$ cat src/rtl/smem_pkg.sv
// Shared types, widths and address helpers for the shared-memory request serializer.
package smem_pkg;

   localparam int unsigned NUM_LANES     = 8;
   localparam int unsigned NUM_BANKS     = 8;
   localparam int unsigned ADDRESS_WIDTH = 8;
   localparam int unsigned DATA_WIDTH    = 16;
   localparam int unsigned BANK_IDX_W    = $clog2(NUM_BANKS);
   localparam int unsigned LANE_IDX_W    = $clog2(NUM_LANES);
   localparam int unsigned ROW_WIDTH     = ADDRESS_WIDTH - BANK_IDX_W;
   localparam int unsigned PASS_W        = 4;
   localparam int unsigned PASS_MAX      = 15;

   typedef enum logic [1:0] {
      IDLE  = 2'd0,
      ISSUE = 2'd1,
      DRAIN = 2'd2,
      RESP  = 2'd3
   } state_t;

   // Bank index is the low address bits.
   function automatic logic [BANK_IDX_W-1:0] bank_of(input logic [ADDRESS_WIDTH-1:0] addr);
      return addr[BANK_IDX_W-1:0];
   endfunction

   // Row within a bank is the remaining high address bits.
   function automatic logic [ROW_WIDTH-1:0] row_of(input logic [ADDRESS_WIDTH-1:0] addr);
      return addr[ADDRESS_WIDTH-1:BANK_IDX_W];
   endfunction

endpackage

$ cat src/rtl/smem_bank_grant.sv
// Per-bank arbiter: each bank grants the lowest-index pending lane that maps to it.
module smem_bank_grant
   import smem_pkg::*;
(
   input  logic [NUM_LANES-1:0]            pending,
   input  logic [NUM_LANES*BANK_IDX_W-1:0] lane_bank,
   output logic [NUM_BANKS-1:0]            grant_valid,
   output logic [NUM_BANKS*LANE_IDX_W-1:0] grant_lane,
   output logic [NUM_LANES-1:0]            lane_grant
);

   // Lowest-lane-first selection per bank, then fan the winners back out per lane.
   always_comb begin
      logic found;
      grant_valid = '0;
      grant_lane  = '0;
      lane_grant  = '0;
      for (int b = 0; b < NUM_BANKS; b++) begin
         found = 1'b0;
         for (int l = 0; l < NUM_LANES; l++) begin
            if (!found && pending[l] &&
                (lane_bank[l*BANK_IDX_W +: BANK_IDX_W] == BANK_IDX_W'(b))) begin
               found                                 = 1'b1;
               grant_valid[b]                        = 1'b1;
               grant_lane[b*LANE_IDX_W +: LANE_IDX_W] = LANE_IDX_W'(l);
               lane_grant[l]                         = 1'b1;
            end
         end
      end
   end

endmodule

$ cat src/rtl/smem_request_serializer.sv
// Splits one warp access into bank-conflict-free passes, drives the bank port
// and gathers read data into a single per-lane response.
module smem_request_serializer
   import smem_pkg::*;
(
   input  logic                              clk,
   input  logic                              rst_n,
   input  logic                              req_valid,
   output logic                              req_ready,
   input  logic                              req_write,
   input  logic [NUM_LANES-1:0]              req_mask,
   input  logic [NUM_LANES*ADDRESS_WIDTH-1:0] req_addr,
   input  logic [NUM_LANES*DATA_WIDTH-1:0]   req_wdata,
   output logic [NUM_BANKS-1:0]              bank_en,
   output logic                              bank_we,
   output logic [NUM_BANKS*ROW_WIDTH-1:0]    bank_row,
   output logic [NUM_BANKS*DATA_WIDTH-1:0]   bank_wdata,
   input  logic [NUM_BANKS*DATA_WIDTH-1:0]   bank_rdata,
   output logic                              rsp_valid,
   input  logic                              rsp_ready,
   output logic [NUM_LANES*DATA_WIDTH-1:0]   rsp_data,
   output logic [PASS_W-1:0]                 rsp_passes
);

   state_t                             state_q, state_d;
   logic                               write_q, write_d;
   logic [NUM_LANES*ADDRESS_WIDTH-1:0] addr_q, addr_d;
   logic [NUM_LANES*DATA_WIDTH-1:0]    wdata_q, wdata_d;
   logic [NUM_LANES-1:0]               pending_q, pending_d;
   logic [NUM_LANES*DATA_WIDTH-1:0]    result_q, result_d;
   logic [PASS_W-1:0]                  passes_q, passes_d;
   logic [NUM_BANKS-1:0]               bank_en_q, bank_en_d;
   logic                               bank_we_q, bank_we_d;
   logic [NUM_BANKS*ROW_WIDTH-1:0]     bank_row_q, bank_row_d;
   logic [NUM_BANKS*DATA_WIDTH-1:0]    bank_wdata_q, bank_wdata_d;
   logic [NUM_BANKS*LANE_IDX_W-1:0]    bank_lane_q, bank_lane_d;
   logic [NUM_BANKS-1:0]               cap_valid_q, cap_valid_d;
   logic [NUM_BANKS*LANE_IDX_W-1:0]    cap_lane_q, cap_lane_d;
   logic                               req_ready_q, req_ready_d;
   logic                               rsp_valid_q, rsp_valid_d;
   logic                               issue;

   // The first pass is arbitrated straight from the request so it can be on the port the cycle after accept.
   logic                               in_idle;
   logic [NUM_LANES-1:0]               sel_pending;
   logic [NUM_LANES*ADDRESS_WIDTH-1:0] sel_addr;
   logic [NUM_LANES*DATA_WIDTH-1:0]    sel_wdata;
   logic                               sel_write;
   logic [NUM_LANES*BANK_IDX_W-1:0]    lane_bank;
   logic [NUM_BANKS-1:0]               grant_valid;
   logic [NUM_BANKS*LANE_IDX_W-1:0]    grant_lane;
   logic [NUM_LANES-1:0]               lane_grant;

   assign in_idle     = (state_q == IDLE);
   assign sel_pending = in_idle ? req_mask  : pending_q;
   assign sel_addr    = in_idle ? req_addr  : addr_q;
   assign sel_wdata   = in_idle ? req_wdata : wdata_q;
   assign sel_write   = in_idle ? req_write : write_q;

   // Bank index of every lane feeding the arbiter.
   always_comb begin
      lane_bank = '0;
      for (int l = 0; l < NUM_LANES; l++) begin
         lane_bank[l*BANK_IDX_W +: BANK_IDX_W] = bank_of(sel_addr[l*ADDRESS_WIDTH +: ADDRESS_WIDTH]);
      end
   end

   smem_bank_grant u_grant (
      .pending     (sel_pending),
      .lane_bank   (lane_bank),
      .grant_valid (grant_valid),
      .grant_lane  (grant_lane),
      .lane_grant  (lane_grant)
   );

   // Next-state and next-register values.
   always_comb begin
      int unsigned lane;
      state_d      = state_q;
      write_d      = write_q;
      addr_d       = addr_q;
      wdata_d      = wdata_q;
      pending_d    = pending_q;
      result_d     = result_q;
      passes_d     = passes_q;
      bank_en_d    = '0;
      bank_we_d    = 1'b0;
      bank_row_d   = '0;
      bank_wdata_d = '0;
      bank_lane_d  = '0;
      cap_valid_d  = bank_we_q ? '0 : bank_en_q;
      cap_lane_d   = bank_lane_q;
      issue        = 1'b0;
      lane         = 0;

      // Read data from the previous issue cycle lands in the granted lanes.
      for (int b = 0; b < NUM_BANKS; b++) begin
         if (cap_valid_q[b]) begin
            lane = 32'(cap_lane_q[b*LANE_IDX_W +: LANE_IDX_W]);
            result_d[lane*DATA_WIDTH +: DATA_WIDTH] = bank_rdata[b*DATA_WIDTH +: DATA_WIDTH];
         end
      end

      case (state_q)
         IDLE: begin
            if (req_valid && req_ready_q) begin
               write_d  = req_write;
               addr_d   = req_addr;
               wdata_d  = req_wdata;
               result_d = '0;
               if (req_mask == '0) begin
                  pending_d = '0;
                  passes_d  = '0;
                  state_d   = RESP;
               end else begin
                  issue    = 1'b1;
                  passes_d = PASS_W'(1);
                  state_d  = ISSUE;
               end
            end
         end
         ISSUE: begin
            if (pending_q == '0) begin
               state_d = DRAIN;
            end else begin
               issue    = 1'b1;
               passes_d = (passes_q == PASS_W'(PASS_MAX)) ? passes_q : passes_q + PASS_W'(1);
            end
         end
         DRAIN: begin
            state_d = RESP;
         end
         RESP: begin
            if (rsp_ready) begin
               result_d = '0;
               passes_d = '0;
               state_d  = IDLE;
            end
         end
         default: begin
            state_d = IDLE;
         end
      endcase

      // Load the next pass onto the bank port and retire its lanes.
      if (issue) begin
         bank_en_d   = grant_valid;
         bank_we_d   = sel_write;
         bank_lane_d = grant_lane;
         pending_d   = sel_pending & ~lane_grant;
         for (int b = 0; b < NUM_BANKS; b++) begin
            if (grant_valid[b]) begin
               lane = 32'(grant_lane[b*LANE_IDX_W +: LANE_IDX_W]);
               bank_row_d[b*ROW_WIDTH +: ROW_WIDTH] =
                  row_of(sel_addr[lane*ADDRESS_WIDTH +: ADDRESS_WIDTH]);
               bank_wdata_d[b*DATA_WIDTH +: DATA_WIDTH] = sel_wdata[lane*DATA_WIDTH +: DATA_WIDTH];
            end
         end
      end

      req_ready_d = (state_d == IDLE);
      rsp_valid_d = (state_d == RESP);
   end

   // State and datapath registers; reset aborts any transaction in flight.
   always_ff @(posedge clk or negedge rst_n) begin
      if (!rst_n) begin
         state_q      <= IDLE;
         write_q      <= 1'b0;
         addr_q       <= '0;
         wdata_q      <= '0;
         pending_q    <= '0;
         result_q     <= '0;
         passes_q     <= '0;
         bank_en_q    <= '0;
         bank_we_q    <= 1'b0;
         bank_row_q   <= '0;
         bank_wdata_q <= '0;
         bank_lane_q  <= '0;
         cap_valid_q  <= '0;
         cap_lane_q   <= '0;
         req_ready_q  <= 1'b0;
         rsp_valid_q  <= 1'b0;
      end else begin
         state_q      <= state_d;
         write_q      <= write_d;
         addr_q       <= addr_d;
         wdata_q      <= wdata_d;
         pending_q    <= pending_d;
         result_q     <= result_d;
         passes_q     <= passes_d;
         bank_en_q    <= bank_en_d;
         bank_we_q    <= bank_we_d;
         bank_row_q   <= bank_row_d;
         bank_wdata_q <= bank_wdata_d;
         bank_lane_q  <= bank_lane_d;
         cap_valid_q  <= cap_valid_d;
         cap_lane_q   <= cap_lane_d;
         req_ready_q  <= req_ready_d;
         rsp_valid_q  <= rsp_valid_d;
      end
   end

   assign req_ready  = req_ready_q;
   assign bank_en    = bank_en_q;
   assign bank_we    = bank_we_q;
   assign bank_row   = bank_row_q;
   assign bank_wdata = bank_wdata_q;
   assign rsp_valid  = rsp_valid_q;
   assign rsp_data   = result_q;
   assign rsp_passes = passes_q;

endmodule

$ cat config.mk
export PLATFORM = asap7
export DESIGN_NAME = smem_request_serializer
export DESIGN_NICKNAME = d
export VERILOG_FILES = /design/src/rtl/smem_pkg.sv /design/src/rtl/smem_bank_grant.sv /design/src/rtl/smem_request_serializer.sv
export SDC_FILE = /design/constraint.sdc
export NUM_CORES = 2
export LEC_CHECK = 0
export ABC_CLOCK_PERIOD_IN_PS = 846
export BUFFER_PORTS_ARGS = -buffer_cell BUFx2_ASAP7_75t_R
export CORE_UTILIZATION = 45
export CORNER = BC
export DETAILED_ROUTE_END_ITERATION = 7
export MAX_ROUTING_LAYER = M5
export PLACE_DENSITY = 0.71
export SLEW_MARGIN = 20
export SYNTH_ARGS = -nofsm -noshare
export SYNTH_HDL_FRONTEND = slang
export SYNTH_SLANG_ARGS = --single-unit
$ cat constraint.sdc
# times in ps, capacitances in fF
create_clock -name clk -period 846 [get_ports clk]
set_input_delay 84.6 -clock clk [delete_from_list [all_inputs] [get_ports clk]]
set_output_delay 84.6 -clock clk [all_outputs]
set_load 10 [all_outputs]
* Yosys cells after proc, flatten, opt, wreduce, memory -nomap -nowiden
Cells that the tools add are included.
** Operators by class
- Add/subtract/negate cells :: 9
- $mul :: 0
- Div/mod/pow operators :: 0
- Magnitude comparators :: 0
- Eq/ne operators :: 65
- Shift operators :: 32
- Muxes and demuxes :: 247
- Bitwise gates (word level) :: 2
- Reductions and logical operators :: 196
** Operators by type and width (number)
- 128-bit 2-to-1 mux :: 12
- 128-bit bitwise mux :: 8
- 16-bit by 34-bit variable shift with 128-bit output, first input constant :: 8
- 128-bit by 8-bit variable part select with 16-bit output :: 8
- 16-bit by 34-bit variable part select with 128-bit output :: 8
- 64-bit by 7-bit variable part select with 8-bit output :: 8
- 7-bit negator with 34-bit output :: 8
- 128-bit one-hot mux with 2 select lines :: 1
- 1-bit 2-to-1 mux :: 141
- 16-bit 2-to-1 mux :: 8
- 1-bit logical AND :: 121
- 3-bit 2-to-1 mux :: 34
- 3-bit == test, second input constant :: 32
- 64-bit 2-to-1 mux :: 1
- 1-bit logical NOT :: 56
- 8-bit 2-to-1 mux :: 7
- 3-bit by 2-bit == test with 1-bit output, second input constant :: 16
- 40-bit 2-to-1 mux :: 1
- 5-bit 2-to-1 mux :: 8
- 2-bit 2-to-1 mux :: 18
- 3-bit by 1-bit == test with 1-bit output, second input constant :: 8
- 3-bit logical NOT :: 8
- 24-bit 2-to-1 mux :: 1
- 8-bit logical NOT :: 2
- 18 further kinds :: 28
** Storage, ports and cells
- Register bits after elaboration :: 570
- Latch bits :: 0
- Memory bits (writable) :: 0
- Memory bits (read-only) :: 0
- Input port bits :: 333
- Output and inout port bits :: 311
- Memories :: 0

* Logic depth before layout (Yosys ltp)
- Word-level depth :: 43
- Depth in mapped cells :: 13

* Modules after synthesis
From an unflattened synthesis, not the netlist that was laid out.
** Unflattened totals
- Cell total of the unflattened synthesis :: 6214
- Area, all modules :: 740.081 um2
** Modules (own cells, without submodules)
- smem_request_serializer :: times used 1, cells each 5922, area each 714.085 um2, sequential area each 216.076 um2
- smem_bank_grant :: times used 1, cells each 292, area each 25.996 um2, sequential area each 0.000 um2

* Least setup slack after synthesis
Ideal clock, no wire load.
- Path kind :: input port to flip-flop
- From :: input port req_addr[10]
- To :: register bank_row_q[25] (netlist: bank_row[25])
- Setup time :: 15.0 ps
- Arrival time :: 311.7 ps
- Path slack :: 519.3 ps
- Stages :: 11
- Cells stage by stage :: AND4x1 -> NOR2x1 -> AO21x1 -> AND3x1 -> BUFx3 -> AO21x1 -> BUFx3 -> BUFx2 -> OA21x2 -> OA33x2 -> OAI21x1
** Between the ends
- Word-level cells in the longest chain between the ends :: 31
- Elaborated cells on any way between the ends :: 38
- Classes of those cells :: eq/ne (1); shift (1); mux (17); reduce/logical (19)
** Ends and longest elaborated chain
- start: declaration :: RTL line smem_request_serializer.sv:12 : input logic [NUM_LANES*ADDRESS_WIDTH-1:0] req_addr,
- 64-bit 2-to-1 mux * :: RTL line smem_request_serializer.sv:56 : assign sel_addr = in_idle ? req_addr : addr_q;
- 3-bit == test * :: RTL line smem_bank_grant.sv:22 : (lane_bank[l*BANK_IDX_W +: BANK_IDX_W] == BANK_IDX_W'(b))) begin
- 1-bit logical AND * :: RTL line smem_bank_grant.sv:21 : if (!found && pending[l] &&
- 1-bit 2-to-1 mux :: RTL line smem_bank_grant.sv:21
- 1-bit logical NOT :: RTL line smem_bank_grant.sv:21
- 1-bit logical AND (2 in a row) :: RTL line smem_bank_grant.sv:21
- 1-bit 2-to-1 mux :: RTL line smem_bank_grant.sv:21
- 1-bit logical NOT :: RTL line smem_bank_grant.sv:21
- [14 not listed]
- 1-bit 2-to-1 mux :: RTL line smem_bank_grant.sv:21
- 1-bit logical NOT :: RTL line smem_bank_grant.sv:21
- 1-bit logical AND (2 in a row) :: RTL line smem_bank_grant.sv:21
- 3-bit 2-to-1 mux :: RTL line smem_bank_grant.sv:21
- 64-bit by 7-bit variable part select with 8-bit output :: RTL line smem_request_serializer.sv:155 : row_of(sel_addr[lane*ADDRESS_WIDTH +: ADDRESS_WIDTH]);
- 5-bit 2-to-1 mux * :: RTL line smem_request_serializer.sv:152 : if (grant_valid[b]) begin
- 40-bit 2-to-1 mux * :: RTL line smem_request_serializer.sv:146 : if (issue) begin
- named net bank_row_d[25] :: RTL line smem_request_serializer.sv:34 : logic [NUM_BANKS*ROW_WIDTH-1:0] bank_row_q, bank_row_d;
- end signal: assignment :: RTL line smem_request_serializer.sv:194 : bank_row_q <= bank_row_d;
- end: declaration :: RTL line smem_request_serializer.sv:34
Mark *: on every way through the listed nets, which the timed path passes. The rest lies on a longest branch.
A chain may end at the register's enable or synchronous reset.

* Worst setup path in the final report
- From :: register state_q[0]
- To :: register bank_wdata_q[38] (netlist: bank_wdata[38])
** Between the ends
- Word-level cells in the longest chain between the ends :: 36
- Elaborated cells on any way between the ends :: 54
- Classes of those cells :: eq/ne (9); shift (1); mux (21); reduce/logical (23)
** Ends and longest elaborated chain
- start: declaration :: RTL line smem_request_serializer.sv:25 : state_t state_q, state_d;
- start signal: assignment :: RTL line smem_request_serializer.sv:185 : state_q <= state_d;
- 2-bit logical NOT :: RTL line smem_request_serializer.sv:54, smem_request_serializer.sv:104
- 64-bit 2-to-1 mux :: RTL line smem_request_serializer.sv:56
- 3-bit by 2-bit == test with 1-bit output :: RTL line smem_bank_grant.sv:22
- 1-bit logical AND :: RTL line smem_bank_grant.sv:21
- 1-bit 2-to-1 mux :: RTL line smem_bank_grant.sv:21
- 1-bit logical NOT :: RTL line smem_bank_grant.sv:21
- 1-bit logical AND (2 in a row) :: RTL line smem_bank_grant.sv:21
- 1-bit 2-to-1 mux :: RTL line smem_bank_grant.sv:21
- [19 not listed]
- 1-bit 2-to-1 mux :: RTL line smem_bank_grant.sv:21
- 1-bit logical NOT :: RTL line smem_bank_grant.sv:21
- 1-bit logical AND (2 in a row) :: RTL line smem_bank_grant.sv:21
- 3-bit 2-to-1 mux :: RTL line smem_bank_grant.sv:21
- 128-bit by 8-bit variable part select with 16-bit output :: RTL line smem_request_serializer.sv:156 : bank_wdata_d[b*DATA_WIDTH +: DATA_WIDTH] = sel_wdata[lane*DATA_WIDTH +: DATA_WIDTH];
- 16-bit 2-to-1 mux :: RTL line smem_request_serializer.sv:152
- 128-bit 2-to-1 mux * :: RTL line smem_request_serializer.sv:146
- named net bank_wdata_d[38] :: RTL line smem_request_serializer.sv:35 : logic [NUM_BANKS*DATA_WIDTH-1:0] bank_wdata_q, bank_wdata_d;
- end signal: assignment :: RTL line smem_request_serializer.sv:195 : bank_wdata_q <= bank_wdata_d;
- end: declaration :: RTL line smem_request_serializer.sv:35
Marks and branches as above.

==> flow_summary.json <==
{
  "synth-main-ff-cell": "DFFASRHQNx1",
  "worst_pin_slew_ps": 343,
  "dp_hpwl_mm": 25.5,
  "cp.arrival_ps": 675,
  "grt_max_degree": 120,
  "clock-sinks": 566,
  "die_x_um": 43.9,
  "track_usage_pct": 27.0,
  "fin_crit_sh_pct": 71.6,
  "startpoint_type": "flip-flop",
  "diodes": 0,
  "drc_errors": 0,
  "fin_skew_ps": 10.5,
  "htree_levels": 2,
  "cp_data_required_time_ps": 915,
  "path_delay_family": "simple AND/OR/NAND/NOR gates",
  "area_delta_synth_final_pct": 7.22,
  "setup_viol": 0,
  "insertion_delay_ps": 82,
  "root_buffer": "BUFx8",
  "finalHoldViolations": 0,
  "grt_pass1_wl_mm": 47.0,
  "critPathKind": "reg2reg",
  "rsz0062_at_grt": "no",
  "drt-initial-drc-count": 3660,
  "numPortBuffers": 643,
  "cts_tree": "built",
  "cts.reportedPaths.clkPinSlew_ps": 21,
  "synth.avg_cell_area_sq_um": 0.119,
  "finalWirelength_mm": 35.2,
  "nets": 7606,
  "ir_drop_mv": 6.45,
  "drv_slew": 29,
  "syn_inst": 6645,
  "final_cell_mix": "AO21x1 (1,191), BUFx2 (645), OA211x2 (621)",
  "hp-class": "in2reg",
  "p_leak_nw": 514,
  "die_h_um": 43.9,
  "min_period_ps": 606,
  "path_cells": "BUFx3 > NAND2x2 > OR3x1 > AO22x1 > AND4x2 > NOR2x2 > BUFx3 > AO21x1 > AO32x1 > AO32x1",
  "end_kind": "flip-flop",
  "postRouteAntennaNets": 0,
  "p_per_area_nw_per_um2": 13800,
  "yosysSeqAreaShare_pct": 27.2,
  "layout.cells.most_common": "AO21x1",
  "maxCapViolations": 0,
  "cts_buffers": 34,
  "wire_per_inst_um": 4.58,
  "initial_core_util_pct": 45.4,
  "critPathMaxFanout": 61,
  "clockBufferDepth": 3,
  "slew_headroom_pct": -7.21,
  "timing.hold.ws_ps": 16.2,
  "fp-row-count": 154,
  "yosysWarnings": 1,
  "boundaryPins": 644,
  "critical-path-max-stage-delay_ps": 112,
  "first_global_vias": 64534,
  "path_buf_inv": 2,
  "routed_via_density": 10.5,
  "die_area_sq_um": 1930,
  "via_count": 80762,
  "async_flop_share_pct": 100,
  "slowest_stage": "NOR2x2",
  "place_congestion": 0.809,
  "drive_gt1_share_pct": 32.7,
  "synth_seq_cells": 566,
  "grt-ovfl-total": 0,
  "violations": "slew limit",
  "design.core.area_sq_um": 1740,
  "ys_types": 44,
  "tns_ps": 0,
  "status": "finished, violations left",
  "syn-cell-area_sq_um": 789,
  "cts_setup_buffers": 0,
  "fmax_mhz": 1650,
  "firstDrtPassIters": 7
}
## metrics by stage
stage | util [%] | instances | setup slack (ps) | instance area [sq um] | power [mW]
4_1_cts | 48.3 | 7667 | 282 | 841 | 11.3
5_1_grt | 48.6 | 7683 | 246 | 846 | 11.8
3_3_place_gp | 47.5 | 7601 | 298 | 826 | 10.5
3_5_place_dp | 47.5 | 7606 | 289 | 827 | 10.5
2_1_floorplan | - | 7210 | 519 | 814 | 9.04
6_report | 48.6 | 7683 | 240 | 846 | 11.7
## Yosys cell counts, types with 22 or more instances
master | count | area share (%)
AO21x1 | 1192 | 13
BUFx2 | 661 | 6.1
OA211x2 | 621 | 9.2
DFFASRHQNx1 | 566 | 27
OA21x2 | 480 | 6.2
INVx1 | 459 | 2.5
OR3x1 | 455 | 5.0
NOR2x1 | 389 | 4.3
OR4x1 | 224 | 2.9
AND2x2 | 218 | 2.4
AOI21x1 | 213 | 3.1
AO32x1 | 197 | 2.9
AND3x1 | 178 | 2.0
NAND2x1 | 146 | 1.6
OA22x2 | 107 | 2.0
AND4x1 | 102 | 1.3
OAI21x1 | 70 | 1.0
OA33x2 | 60 | 1.1
AO211x2 | 51 | 1.5
AO22x1 | 36 | 0.60
OR5x1 | 34 | 0.50
AO221x1 | 33 | 0.61
OR2x2 | 26 | 0.29
OAI22x1 | 25 | 0.46
BUFx3 | 22 | 0.24
## worst register-to-register path, delay by kind of cell, from the launching register on
family	cells	stage delay [ps]
AND/OR/NAND/NOR	4	330
buffers and inverters	2	117
flip-flops	1	41
AO/OA/AOI/OAI	4	105
## state kept, by name, indices dropped and copies added, names as in the netlist
register	flops
bank_wdata	128
rsp_data	128
wdata_q	128
addr_q	61
bank_row	40
bank_lane_q	24
cap_lane_q	24
bank_en	8
cap_valid_q	8
pending_q	7
rsp_passes	4
state_q	2
bank_we	1
req_ready	1
rsp_valid	1
write_q	1
## report_power, final
part	internal (mW)	switching [mW]	total, mW	leakage [nW]
logic	4.09	5.05	9.14	441
clock network	0.398	0.427	0.825	12.9
registers	1.38	0.375	1.75	60.7
total	5.86	5.85	11.7	514
## path summary, 6_finish.rpt
check	from	end	slack [ps]	cells past startpoint
worst max-delay path	state_q[0]	bank_wdata[38]	240	10
worst min register to register	bank_lane_q[8]	cap_lane_q[8]	24	1
worst max register to register	state_q[0]	bank_wdata[38]	240	10
min in group asynchronous	rst_n	rsp_data[108]	17	2
max in group asynchronous	rst_n	addr_q[38]	561	6
worst min-delay path	req_wdata[89]	wdata_q[89]	16	2
## per-layer routing
layer / global-route usage, % / wire (um)
M6: - / 0
M3: 41.3 / 16200
M5: 6.50 / 2090
M4: 11.4 / 7860
M2: 42.6 / 9030
M7: - / 0
## cells by family after synthesis
family	synth area share [%]
AOI/OAI and AO/OA	42.9
buffers and inverters	9.20
other	0.00554
and+or+nand+nor	20.7
DFF	27.2
## layout make-up
type / instances / area [sq um]
inverters: 459 / 20.1
repair buffers: 727 / 59.1
clock inverters: 19 / 2.49
multi-input cells: 4919 / 502
clock buffers: 41 / 11.5
tie cells: 566 / 24.8
fillers: 9176 / 894
well taps: 386 / 11.3
flip-flops and latches: 566 / 215
## what timing repair did
| item | in CTS | in global routing |
|---|---|---|
| endpoints found under the hold margin | 2 | 0 |
| endpoints found under the setup margin | 0 | 0 |
| hold buffers | 1 | 0 |
| gates resized for setup | 0 | 0 |
Note: power is estimated with default switching activity, not from simulation.
